## src/rtl/signed_division_controller_pkg.sv

```systemverilog
// Shared types for the signed division controller: FSM state encoding and the
// packed result record. Fields are sized for the widest supported operand.
package signed_division_controller_pkg;

  localparam int RES_MAX_W = 64;

  typedef enum logic [2:0] {
    ST_IDLE,
    ST_ISSUE,
    ST_WAIT,
    ST_FIXUP,
    ST_OUTPUT
  } state_e;

  typedef struct packed {
    logic                 divide_by_zero;
    logic [RES_MAX_W-1:0] remainder;
    logic [RES_MAX_W-1:0] quotient;
  } result_t;

endpackage

```

## src/rtl/signed_division_controller_twos_complement_abs.sv

```systemverilog
// Conditional two's-complement negate; combinational, no backpressure.
// Negating the most negative value wraps back to itself.
module twos_complement_abs
  import signed_division_controller_pkg::*;
#(
  parameter int DATA_WIDTH = 16
) (
  input  logic [DATA_WIDTH-1:0] data,
  input  logic                  negate,
  output logic [DATA_WIDTH-1:0] result
);

  assign result = negate ? ((~data) + DATA_WIDTH'(1)) : data;

endmodule

```

## src/rtl/signed_division_controller.sv

```systemverilog
// Signed/unsigned wrapper around an external unsigned divider; latency is 1 + divider + 2 cycles, or 1 cycle for special cases.
// Single request in flight: ready_o only in IDLE, and the result is held in OUTPUT until ready_i.
module signed_division_controller
  import signed_division_controller_pkg::*;
#(
  parameter int DATA_WIDTH = 16
) (
  input  logic                  clk_i,
  input  logic                  rst_i,
  input  logic [DATA_WIDTH-1:0] dividend_i,
  input  logic [DATA_WIDTH-1:0] divisor_i,
  input  logic                  signed_i,
  input  logic                  valid_i,
  output logic                  ready_o,
  output logic [DATA_WIDTH-1:0] quotient_o,
  output logic [DATA_WIDTH-1:0] remainder_o,
  output logic                  divide_by_zero_o,
  output logic                  valid_o,
  input  logic                  ready_i,
  output logic [DATA_WIDTH-1:0] div_dividend_o,
  output logic [DATA_WIDTH-1:0] div_divisor_o,
  output logic                  div_start_o,
  input  logic [DATA_WIDTH-1:0] div_quotient_i,
  input  logic [DATA_WIDTH-1:0] div_remainder_i,
  input  logic                  div_valid_i,
  input  logic                  div_idle_i
);

  localparam logic [DATA_WIDTH-1:0] MIN_NEG  = {1'b1, {(DATA_WIDTH-1){1'b0}}};
  localparam logic [DATA_WIDTH-1:0] ALL_ONES = '1;

  state_e                state_q, state_d;
  logic [DATA_WIDTH-1:0] dividend_q, divisor_q;
  logic [DATA_WIDTH-1:0] quo_raw_q, rem_raw_q;
  logic [DATA_WIDTH-1:0] quo_fix, rem_fix;
  logic                  signed_q, dvd_neg_q, dvs_neg_q;
  result_t               result_q;
  logic                  accept, is_zero, is_ovf;

  assign ready_o = (state_q == ST_IDLE);
  assign valid_o = (state_q == ST_OUTPUT);
  assign accept  = valid_i & ready_o;
  assign is_zero = (divisor_i == '0);
  assign is_ovf  = signed_i & (dividend_i == MIN_NEG) & (divisor_i == ALL_ONES);

  twos_complement_abs #(.DATA_WIDTH(DATA_WIDTH)) u_abs_dividend (
    .data(dividend_q), .negate(signed_q & dvd_neg_q), .result(div_dividend_o)
  );
  twos_complement_abs #(.DATA_WIDTH(DATA_WIDTH)) u_abs_divisor (
    .data(divisor_q), .negate(signed_q & dvs_neg_q), .result(div_divisor_o)
  );
  twos_complement_abs #(.DATA_WIDTH(DATA_WIDTH)) u_fix_quotient (
    .data(quo_raw_q), .negate(signed_q & (dvd_neg_q ^ dvs_neg_q)), .result(quo_fix)
  );
  twos_complement_abs #(.DATA_WIDTH(DATA_WIDTH)) u_fix_remainder (
    .data(rem_raw_q), .negate(signed_q & dvd_neg_q), .result(rem_fix)
  );

  always_comb begin
    state_d     = state_q;
    div_start_o = 1'b0;
    case (state_q)
      ST_IDLE:   if (valid_i) state_d = (is_zero | is_ovf) ? ST_OUTPUT : ST_ISSUE;
      ST_ISSUE: begin
        if (div_idle_i) begin
          div_start_o = 1'b1;
          state_d     = ST_WAIT;
        end
      end
      ST_WAIT:   if (div_valid_i) state_d = ST_FIXUP;
      ST_FIXUP:  state_d = ST_OUTPUT;
      ST_OUTPUT: if (ready_i) state_d = ST_IDLE;
      default:   state_d = ST_IDLE;
    endcase
  end

  always_ff @(posedge clk_i) begin
    if (rst_i) begin
      state_q    <= ST_IDLE;
      dividend_q <= '0;
      divisor_q  <= '0;
      signed_q   <= 1'b0;
      dvd_neg_q  <= 1'b0;
      dvs_neg_q  <= 1'b0;
      quo_raw_q  <= '0;
      rem_raw_q  <= '0;
      result_q   <= '0;
    end else begin
      state_q <= state_d;
      if (accept) begin
        dividend_q <= dividend_i;
        divisor_q  <= divisor_i;
        signed_q   <= signed_i;
        dvd_neg_q  <= dividend_i[DATA_WIDTH-1];
        dvs_neg_q  <= divisor_i[DATA_WIDTH-1];
        // Special cases bypass the divider and are resolved right here.
        if (is_zero) begin
          result_q.divide_by_zero <= 1'b1;
          result_q.quotient       <= RES_MAX_W'(ALL_ONES);
          result_q.remainder      <= RES_MAX_W'(dividend_i);
        end else if (is_ovf) begin
          result_q.divide_by_zero <= 1'b0;
          result_q.quotient       <= RES_MAX_W'(dividend_i);
          result_q.remainder      <= '0;
        end
      end
      if ((state_q == ST_WAIT) && div_valid_i) begin
        quo_raw_q <= div_quotient_i;
        rem_raw_q <= div_remainder_i;
      end
      if (state_q == ST_FIXUP) begin
        result_q.divide_by_zero <= 1'b0;
        result_q.quotient       <= RES_MAX_W'(quo_fix);
        result_q.remainder      <= RES_MAX_W'(rem_fix);
      end
    end
  end

  assign quotient_o       = result_q.quotient[DATA_WIDTH-1:0];
  assign remainder_o      = result_q.remainder[DATA_WIDTH-1:0];
  assign divide_by_zero_o = result_q.divide_by_zero;

  generate
    if (DATA_WIDTH < RES_MAX_W) begin : g_res_hi
      logic unused_res_hi;
      assign unused_res_hi = ^{result_q.remainder[RES_MAX_W-1:DATA_WIDTH],
                               result_q.quotient[RES_MAX_W-1:DATA_WIDTH]};
    end
  endgenerate

endmodule

```

## config.mk

```make
export PLATFORM = ihp-sg13g2
export DESIGN_NAME = signed_division_controller
export DESIGN_NICKNAME = d
export VERILOG_FILES = /design/src/rtl/signed_division_controller_pkg.sv /design/src/rtl/signed_division_controller_twos_complement_abs.sv /design/src/rtl/signed_division_controller.sv
export SDC_FILE = /design/constraint.sdc
export NUM_CORES = 1
export LEC_CHECK = 0
export ABC_AREA = 1
export BUFFER_PORTS_ARGS = -buffer_cell sg13g2_buf_2
export CORE_MARGIN = 20
export CORE_UTILIZATION = 40
export CTS_CLUSTER_DIAMETER = 200
export CTS_CLUSTER_SIZE = 7
export DETAILED_ROUTE_END_ITERATION = 7
export PLACE_DENSITY_LB_ADDON = 0.12
export SLEW_MARGIN = 20
export SYNTH_ARGS = -nofsm -noshare
export SYNTH_HDL_FRONTEND = slang
export SYNTH_SLANG_ARGS = --single-unit
export TNS_END_PERCENT = 30
```

## constraint.sdc

```tcl
create_clock -name clk_i -period 1.6 [get_ports clk_i]
set_clock_uncertainty 0.05 [all_clocks]
set_input_delay 0.24 -clock clk_i [delete_from_list [all_inputs] [get_ports clk_i]]
set_output_delay 0.24 -clock clk_i [all_outputs]
set_load 0.03 [all_outputs]
```

==> flow_summary.toml, run 1 <==
[worst_setup_path]
slowest_stage = "dfrbpq_1"
slowest_delay_ns = 0.18
r2r_slack_ns = 0.07
rr_endpoint = "quotient_o[14]$_SDFFE_PP0P_"
cp_data_arrival_time_ns = 1.69
end_kind = "output pin"
r2r-start = "quo_raw_q[1]$_SDFFE_PP0P_"
path_buf_inv = 3
startpoint_type = "register"
reg2regPathDepth = 11
worstSetupPathDepth = 15
path_class = "register to output pin"
worstPathCellList = "inv_2, nand3_1, nand2b_1, nor2_2, nand2_2, nor2_2, nand3_1, nor2_2, nand2_2, nor2_2, nand2_2, buf_1, nand2_2, xnor2_1, buf_2"
critical-path-top-delay-family = "simple AND/OR/NAND/NOR gates"
critPathMaxFanout = 2
cp.required_ns = 1.31

[timing]
drv_fanout = 1
rsz0062_at_grt = "true"
fin_crit_sh = 1.24
hold_viol_final = 0
max-slew-margin-rel = 0.885
setup-tns-final_ns = -4.73
fin_ws_ns = -0.383
setup_viol = 17
min_period_ns = 1.98
clock.fmax_mhz = 504
drv_slew = 0
worstMarginPinSlew_ns = 0.288

[floorplan]
design.core.area_mm2 = 0.0247
tapCellCount = 0
die_height_um = 200
dieWidth_um = 200
placementRows = 41
initial_core_util = 0.414
num_io_pins = 139
die_area_mm2 = 0.0400

[hold_path]
hp-start = "dividend_i[13]"
min_to = "dividend_q[13]$_SDFFE_PP0P_"
min_path_cells = 3
hp-class = "input pin to register"

[finish]
drive_gt1_frac = 0.220
nets = 1123
mostFrequentLayoutCell = "buf_2"
diodes = 0
fin_cells = 1061
final_util = 0.565
final_cell_mix = "buf_2, a21oi_1, o21ai_1, buf_1, tiehi"
areaGrowthSynthToFinish_pct = 36.5
stdcell_area_mm2 = 0.0140

[yosys]
ys_seq_area_frac = 0.484
ys_ff_latch = 101
synth_top_flop_cell = "dfrbpq_1"
synth_largest_area_cell = "dfrbpq_1"
ys_types = 26
synth_area_leaders = "dfrbpq_1, a21oi_1, o21ai_1, xnor2_1, inv_1"
syn_area_per_cell_um2 = 14.7
yosys_warnings = 1
netlist_instances = 697
syn_area_mm2 = 0.0102
synth_top_area_share = 0.484

[grt]
antenna_found_initial = 0
grt_util_all_layers = 0.0849
grt_pass1_wl_um = 38600
grt_max_degree = 17
grt-ovfl-total = 0
grt_pass1_vias = 5878

[clocking]
cts_buffer_depth = 2
cts_tree = "done"
cts_sinks = 101
clk_pin_slew_ns = 0.03
htreeDepth = 4
clockRootBuffer = "buf_8"
cts_made_buffers = 17
clock_latency_ns = 0.30

[placement]
place.gp.congestion = 0.532
dp_slack_ns = -0.131
dpl_cell_area_mm2 = 0.0128
dpl.hpwl_um = 20500
io_buffers = 138
dp.cells = 1009

[routing]
dr.pass1.iters = 4
wl_metal4_um = 519
totalWireLength_um = 25100
drt_drc_violations_left = 0
first_iter_violations = 184
avgViaCountPerCell = 5.32
vias = 5647
wl_metal2_um = 13100
ant_nets = 0
wire_per_inst_um = 23.6
highest_layer = "Metal4"
wl_metal3_um = 11400

[run_status]
outcome = "finished, violations left"
violations = "max-fanout violations, negative setup slack"

[pwr]
power.density_mw_per_mm2 = 710
ir_drop_uv = 13800
p_leak_nw = 745

[flow_run]
maxCapViolCount = 0
Yosys cell counts (2+ instances only):
cell,instances
and3_1,2
buf_4,6
buf_1,35
o21ai_1,115
a21oi_2,2
nand3_1,20
nor3_2,5
nor2b_1,3
nand2_1,47
nor2_2,10
a221oi_1,4
xnor2_1,37
and2_1,2
a22oi_1,8
nand2b_1,7
nor2_1,34
dfrbpq_1,101
nor3_1,9
nor4_1,6
nand4_1,9
nand2_2,9
a21oi_1,137
inv_1,85
buf_2,2
what timing repair did:
action / 4_1_cts / 5_1_grt
pin swaps: 1 / 6
hold buffers: 0 / 0
endpoints found under the setup margin: 27 / 34
resized for setup: 18 / 23
setup buffers: 39 / 7
worst reg2reg max path, stage delays in order (launching register included):
cell	delay, ns
dfrbpq_1	0.20
nor2_2	0.10
nand4_1	0.17
nor3_2	0.14
nand3_1	0.16
nand2_2	0.07
nand3_1	0.12
nor3_2	0.09
a21oi_1	0.07
nand2_1	0.05
nand3_1	0.12
a21oi_2	0.07
registers in the layout, summed over array words and instances (netlist names):
signal	flops
dividend_q	16
divisor_q	16
quo_raw_q	16
quotient_o	16
rem_raw_q	16
remainder_o	16
state_q	3
divide_by_zero_o	1
signed_q	1
area by class of cell:
class                      instances  area (um2)
fill                            1435       10700
sequential                       101        4950
multi-input combinational        467        4500
timing repair buffer             279        2480
clock buffer                      17         749
tie                              101         733
inverter                          85         477
clock inverter                    11        59.9
metal layers:
metal | track usage | vias up
Metal4 | 0.00168 | 0
Metal2 | 0.209 | 2492
Metal3 | 0.137 | 91
Metal1 | - | 3064
Metal5 | 0 | -
how the worst max path moves through the flow:
stage                                          start            endpoint  slack (ns)
after floorplan           dividend_q[1]$_SDFFE_PP0P_  div_dividend_o[14]       -0.02
after global placement    dividend_q[1]$_SDFFE_PP0P_  div_dividend_o[15]       -0.03
after detailed placement  dividend_q[1]$_SDFFE_PP0P_  div_dividend_o[15]       -0.13
after CTS                  divisor_q[0]$_SDFFE_PP0P_   div_divisor_o[14]       -0.35
after global routing       divisor_q[0]$_SDFFE_PP0P_   div_divisor_o[13]       -0.57
final                      divisor_q[0]$_SDFFE_PP0P_   div_divisor_o[13]       -0.38
through the flow:
step | power (W) | hold WS [ns]
final | 0.00991 | 0.0820
after floorplan | 0.00625 | 0.230
after global placement | 0.00729 | 0.237
after detailed placement | 0.00737 | 0.255
after CTS | 0.00993 | 0.0584
after global routing | 0.0104 | 0.0665
report_power, final:
group / switching, W / internal [W]
combinational: 0.00192 / 0.00123
clock: 0.000766 / 0.00152
sequential: 0.000253 / 0.00423
logic make-up (layout without fill, tap and decap cells):
logic type                count (synthesis)  after routing  share of synthesized area
AOI/OAI and AO/OA                       267            267                      0.242
and+or+nand+nor                         163            163                      0.141
buffers and inverters                   128            392                     0.0804
DFF                                     101            101                      0.484
xor gates and xnor gates                 37             37                     0.0525
other                                     1            101                   0.000710
No activity file was read; power rests on OpenSTA's default activity.
==> run 2: changes to the inputs <==
--- a/config.mk
+++ b/config.mk
@@ -7,8 +7,7 @@
 export LEC_CHECK = 0
 export ABC_AREA = 1
 export BUFFER_PORTS_ARGS = -buffer_cell sg13g2_buf_2
-export CORE_MARGIN = 20
-export CORE_UTILIZATION = 40
+export CORE_UTILIZATION = 55
 export CTS_CLUSTER_DIAMETER = 200
 export CTS_CLUSTER_SIZE = 7
 export DETAILED_ROUTE_END_ITERATION = 7
==> flow_summary.toml, run 2 (synthesis results as in run 1) <==
[pwr]
internal_power_w = 0.00641
switching_share = 0.318
power_frac_seq = 0.479
clockPowerShare = 0.151
pwr-share-comb = 0.369
p_sw_w = 0.00298
power.density_mw_per_mm2 = 679
ir_drop_uv = 8440
p_leak_nw = 347

[timing]
worstMarginPinSlew_ns = 0.279
max-slew-margin-rel = 0.889
fin_ws_ns = -0.541
drv_fanout = 1
clock.fmax_mhz = 467
fin_crit_sh = 1.34
setup-tns-final_ns = -9.21
min_period_ns = 2.14
rsz0062_at_grt = "true"
drv_slew = 0
hold_viol_final = 0
setup_viol = 23

[floorplan]
tapCellCount = 0
design.core.area_mm2 = 0.0180
die_height_um = 171
dieWidth_um = 171
initial_core_util = 0.569
num_io_pins = 139
placementRows = 35
die_area_mm2 = 0.0294

[run_status]
outcome = "finished, violations left"
violations = "max-fanout violations, negative setup slack"

[routing]
dr.pass1.iters = 5
ant_nets = 0
wl_metal2_um = 13700
wl_metal4_um = 1610
totalWireLength_um = 25900
vias = 6112
wl_metal3_um = 10500
drt_drc_violations_left = 0
first_iter_violations = 386
wire_per_inst_um = 23.8
avgViaCountPerCell = 5.62

[worst_setup_path]
path_class = "register to output pin"
critPathMaxFanout = 2
cp_data_arrival_time_ns = 1.85
cp.required_ns = 1.31
startpoint_type = "register"
end_kind = "output pin"

[finish]
drive_gt1_frac = 0.230
final_util = 0.770
areaGrowthSynthToFinish_pct = 35.3
mostFrequentLayoutCell = "buf_2"
final_cell_mix = "buf_2, a21oi_1, buf_1, o21ai_1, tiehi"
nets = 1149
diodes = 0

[grt]
grt-ovfl-total = 0
grt_util_all_layers = 0.117
grt_pass1_vias = 6123
antenna_found_initial = 0
grt_pass1_wl_um = 39700
grt_max_degree = 17

[placement]
place.gp.congestion = 0.508
io_buffers = 138
dpl.hpwl_um = 19300

[clocking]
cts_made_buffers = 17
cts_sinks = 101
cts_buffer_depth = 2
cts_tree = "done"
clk_pin_slew_ns = 0.04
clockRootBuffer = "buf_4"
clock_latency_ns = 0.34
htreeDepth = 4

[hold_path]
hp-class = "input pin to register"

[flow_run]
maxCapViolCount = 0
==> run 2: changes by cell type in the layout (fill, tap and decap cells not counted), moves of 2 or more <==
cell,delta
nand2_1,-9
buf_16,-16
inv_2,-3
buf_8,+16
buf_2,+9
buf_1,+20
dfrbpq_2,+2
dfrbpq_1,-2
inv_1,+2
buf_4,-3
nand2_2,+9
==> run 2: worst paths after layout <==
path / slack, ns / cells after the start / from / endpoint
max reg2reg: 0.11 / 13 / rem_raw_q[0]$_SDFFE_PP0P_ / remainder_o[15]$_SDFFE_PP0P_
max: -0.54 / 15 / divisor_q[2]$_SDFFE_PP0P_ / div_divisor_o[15]
min reg2reg: 0.25 / 2 / rem_raw_q[15]$_SDFFE_PP0P_ / rem_raw_q[15]$_SDFFE_PP0P_
min: 0.03 / 2 / rst_i / state_q[2]$_SDFFE_PP0P_
==> run 2: per-stage QoR <==
step | total power, W | hold slack (ns) | worst slack (ns) | cells | instance area, um2
after floorplan | 0.00625 | 0.230 | -0.0211 | 797 | 11000
after global placement | 0.00717 | 0.244 | -0.00134 | 1002 | 12700
after detailed placement | 0.00729 | 0.247 | -0.155 | 1002 | 12700
after CTS | 0.00918 | 0.0197 | -0.425 | 1105 | 13800
after global routing | 0.00985 | 0.00980 | -0.700 | 1087 | 13800
final | 0.00940 | 0.0315 | -0.541 | 1087 | 13800
==> run 2: worst max-delay path, cell delays in order (launching register included) <==
cell      delay, ns
dfrbpq_1       0.19
inv_2          0.04
nand3_1        0.11
nand2b_2       0.15
nor2_2         0.09
nand2_2        0.08
nor2_2         0.07
nand3_1        0.11
nor2_2         0.11
nand2_2        0.08
nor2_2         0.08
nand2_2        0.07
nor2_2         0.08
nand2_1        0.06
a21oi_1        0.07
buf_2          0.12
==> run 2: per-layer routing <==
metal,global-route usage,share of wire
Metal5,0,0.0025
Metal4,0.00311,0.062
Metal3,0.173,0.41
Metal2,0.307,0.53
==> run 2: timing repair <==
action / in CTS / in global routing
gates cloned: 0 / 0
setup buffers: 76 / 17
pin swaps: 5 / 13
hold endpoints to repair: 0 / 0
hold buffers: 0 / 0
setup endpoints to repair: 21 / 38
gates resized for setup: 19 / 44
==> run 2: layout make-up <==
class                      count  area, um2
clock inverter                11       59.9
timing repair buffer         305       2670
inverter                      85        477
multi-input combinational    467       4540
clock buffer                  17        392
sequential                   101       4960
tie                          101        733
fill                         808       4140
==> run 2: power by group through the flow <==
stage	clock (W)	combinational, W	sequential [W]
finish	0.00142	0.00347	0.00450
CTS	0.00145	0.00326	0.00448
detailed placement	0	0.00278	0.00451
global route	0.00154	0.00377	0.00454
floorplan	0	0.00167	0.00458
global placement	0	0.00268	0.00449
==> run 3: changes to the inputs <==
--- a/config.mk
+++ b/config.mk
@@ -6,7 +6,7 @@
 export NUM_CORES = 1
 export LEC_CHECK = 0
 export ABC_AREA = 1
-export BUFFER_PORTS_ARGS = -buffer_cell sg13g2_buf_2
+export BUFFER_PORTS_ARGS = -buffer_cell sg13g2_buf_4
 export CORE_UTILIZATION = 55
 export CTS_CLUSTER_DIAMETER = 200
 export CTS_CLUSTER_SIZE = 7
@@ -15,5 +15,6 @@
 export SLEW_MARGIN = 20
 export SYNTH_ARGS = -nofsm -noshare
 export SYNTH_HDL_FRONTEND = slang
+export SYNTH_HIERARCHICAL = 1
 export SYNTH_SLANG_ARGS = --single-unit
 export TNS_END_PERCENT = 30
==> constraint.sdc (replaced) <==
create_clock -name clk_i -period 2.3 [get_ports clk_i]
set_clock_uncertainty 0.05 [all_clocks]
set_input_delay 0.345 -clock clk_i [delete_from_list [all_inputs] [get_ports clk_i]]
set_output_delay 0.345 -clock clk_i [all_outputs]
set_load 0.03 [all_outputs]
==> flow_summary.toml, run 3 <==
[clocking]
cts_buffer_depth = 2
cts_made_buffers = 17
clk_pin_slew_ns = 0.03
clockRootBuffer = "buf_8"
cts_sinks = 101
cts_tree = "done"
clock_latency_ns = 0.30
htreeDepth = 4

[worst_setup_path]
end_kind = "output pin"
cp_data_arrival_time_ns = 1.71
path_class = "register to output pin"
critPathMaxFanout = 4
cp.required_ns = 1.90
r2r_slack_ns = 0.53
startpoint_type = "register"

[yosys]
netlist_top_cells_count = "inv_1, dfrbpq_1, a21oi_1"
yosys_warnings = 7
syn_area_per_cell_um2 = 13.6
synth_most_common_cell = "inv_1"
ys_seq_area_frac = 0.447
synth_top_area_share = 0.447
syn_area_mm2 = 0.0111
ys_ff_latch = 101
ys_types = 26
synth_top_flop_cell = "dfrbpq_1"
netlist_instances = 812
synth_largest_area_cell = "dfrbpq_1"
synth_area_leaders = "dfrbpq_1, a21oi_1, o21ai_1, inv_1, xnor2_1"

[grt]
grt_max_degree = 17
grt_pass1_vias = 5623
grt_util_all_layers = 0.106
antenna_found_initial = 0
grt_pass1_wl_um = 37400
grt-ovfl-total = 0

[run_status]
outcome = "finished, violations left"
violations = "max-fanout violations"

[floorplan]
tapCellCount = 0
initial_core_util = 0.561
num_io_pins = 139
die_area_mm2 = 0.0313
die_height_um = 177
placementRows = 37
design.core.area_mm2 = 0.0197
dieWidth_um = 177

[timing]
clock.fmax_mhz = 476
whs_ns = 0.142
min_period_ns = 2.10
drv_slew = 0
setup-tns-final_ns = 0
setup_viol = 0
drv_fanout = 1
hold_viol_final = 0
fin_crit_sh = 0.914
worstMarginPinSlew_ns = 0.412
rsz0062_at_grt = "false"
max-slew-margin-rel = 0.836

[finish]
drive_gt1_frac = 0.167
diodes = 0
nets = 1155
stdcell_area_mm2 = 0.0146
final_util = 0.741
final_cell_mix = "inv_1, buf_4, dfrbpq_1, tiehi, a21oi_1"
mostFrequentLayoutCell = "inv_1"
areaGrowthSynthToFinish_pct = 32.1

[routing]
highest_layer = "Metal5"
wl_metal4_um = 866
totalWireLength_um = 24000
ant_nets = 0
avgViaCountPerCell = 5.29
drt_drc_violations_left = 0
dr.pass1.iters = 5
wl_metal3_um = 10300
first_iter_violations = 324
wire_per_inst_um = 21.9
wl_metal2_um = 12800
vias = 5779

[hold_path]
hp-class = "input pin to register"

[placement]
io_buffers = 138
dpl_cell_area_mm2 = 0.0138
dpl.hpwl_um = 19900
place.gp.congestion = 0.539

[flow_run]
maxCapViolCount = 0

[pwr]
ir_drop_uv = 7470
p_leak_nw = 411
power.density_mw_per_mm2 = 442
run 3: cell count changes after synthesis, moves of 6 or more:
cell and change:
inv_2 +8, nand2_2 -6, xnor2_1 +15, nand3_1 +29
a21oi_1 -46, inv_1 +55, nor2_1 +33, o21ai_1 -27
a22oi_1 +14, nand2_1 +31, nor2b_1 +16
run 3: path summary, 6_finish.rpt:
check,startpoint,endpoint,cells after the start
hold / removal,rst_i,remainder_o[8]$_SDFFE_PP0P_,2
setup / recovery,divisor_q[0]$_SDFFE_PP0P_,div_divisor_o[15],10
hold reg to reg,rem_raw_q[13]$_SDFFE_PP0P_,rem_raw_q[13]$_SDFFE_PP0P_,2
setup reg to reg,quo_raw_q[0]$_SDFFE_PP0P_,quotient_o[14]$_SDFFE_PP0P_,12
run 3: cell families after synthesis:
logic type      Yosys count  synth area share
compound gates          201             0.168
xor+xnor                 52            0.0682
buf+inv                 196             0.115
flops                   101             0.447
other cells               1          0.000656
simple gates            261             0.201
run 3: final cells by class:
class	instances	area [um2]
Clock buffer	17	749
Clock inverter	11	59.9
Fill cell	961	5120
Inverter	149	838
Multi-Input combinational cell	514	4840
Sequential cell	101	4950
Tie cell	101	733
Timing Repair Buffer	200	2450
run 3: metrics by stage:
stage,power (W),std cells,setup slack (ns)
3_3_place_gp,0.00485,1064,0.532
3_5_place_dp,0.00489,1064,0.499
2_1_floorplan,0.00423,912,0.689
5_1_grt,0.00679,1093,0.00322
4_1_cts,0.00650,1092,0.144
6_report,0.00647,1093,0.198
run 3: critical path: stages, from the launching register on:
cell and delay (ns):
dfrbpq_1 0.20, nor2_2 0.08, nand4_1 0.19, nor3_2 0.15, nand4_1 0.21, nor3_2 0.17, nand3_1 0.10, nand2_1 0.07
nand3_1 0.07, nand2_1 0.05, buf_4 0.11
run 3: metal layers:
layer | vias up | track usage
Metal5 | - | 0
Metal4 | 3 | 0
Metal3 | 129 | 0.159
Metal2 | 2514 | 0.278
Metal1 | 3133 | -
run 3: timing repair:
item | CTS | global route
setup buffers | 0 | 1
hold buffers | 0 | 0
endpoints found under the hold margin | 0 | 0
resized for setup | 0 | 0
setup endpoints to repair | 0 | 2
run 3: power by group:
group | internal, W | switching, W
Sequential | 0.00284 | 0.000187
Combinational | 0.000744 | 0.00112
Clock | 0.00106 | 0.000529
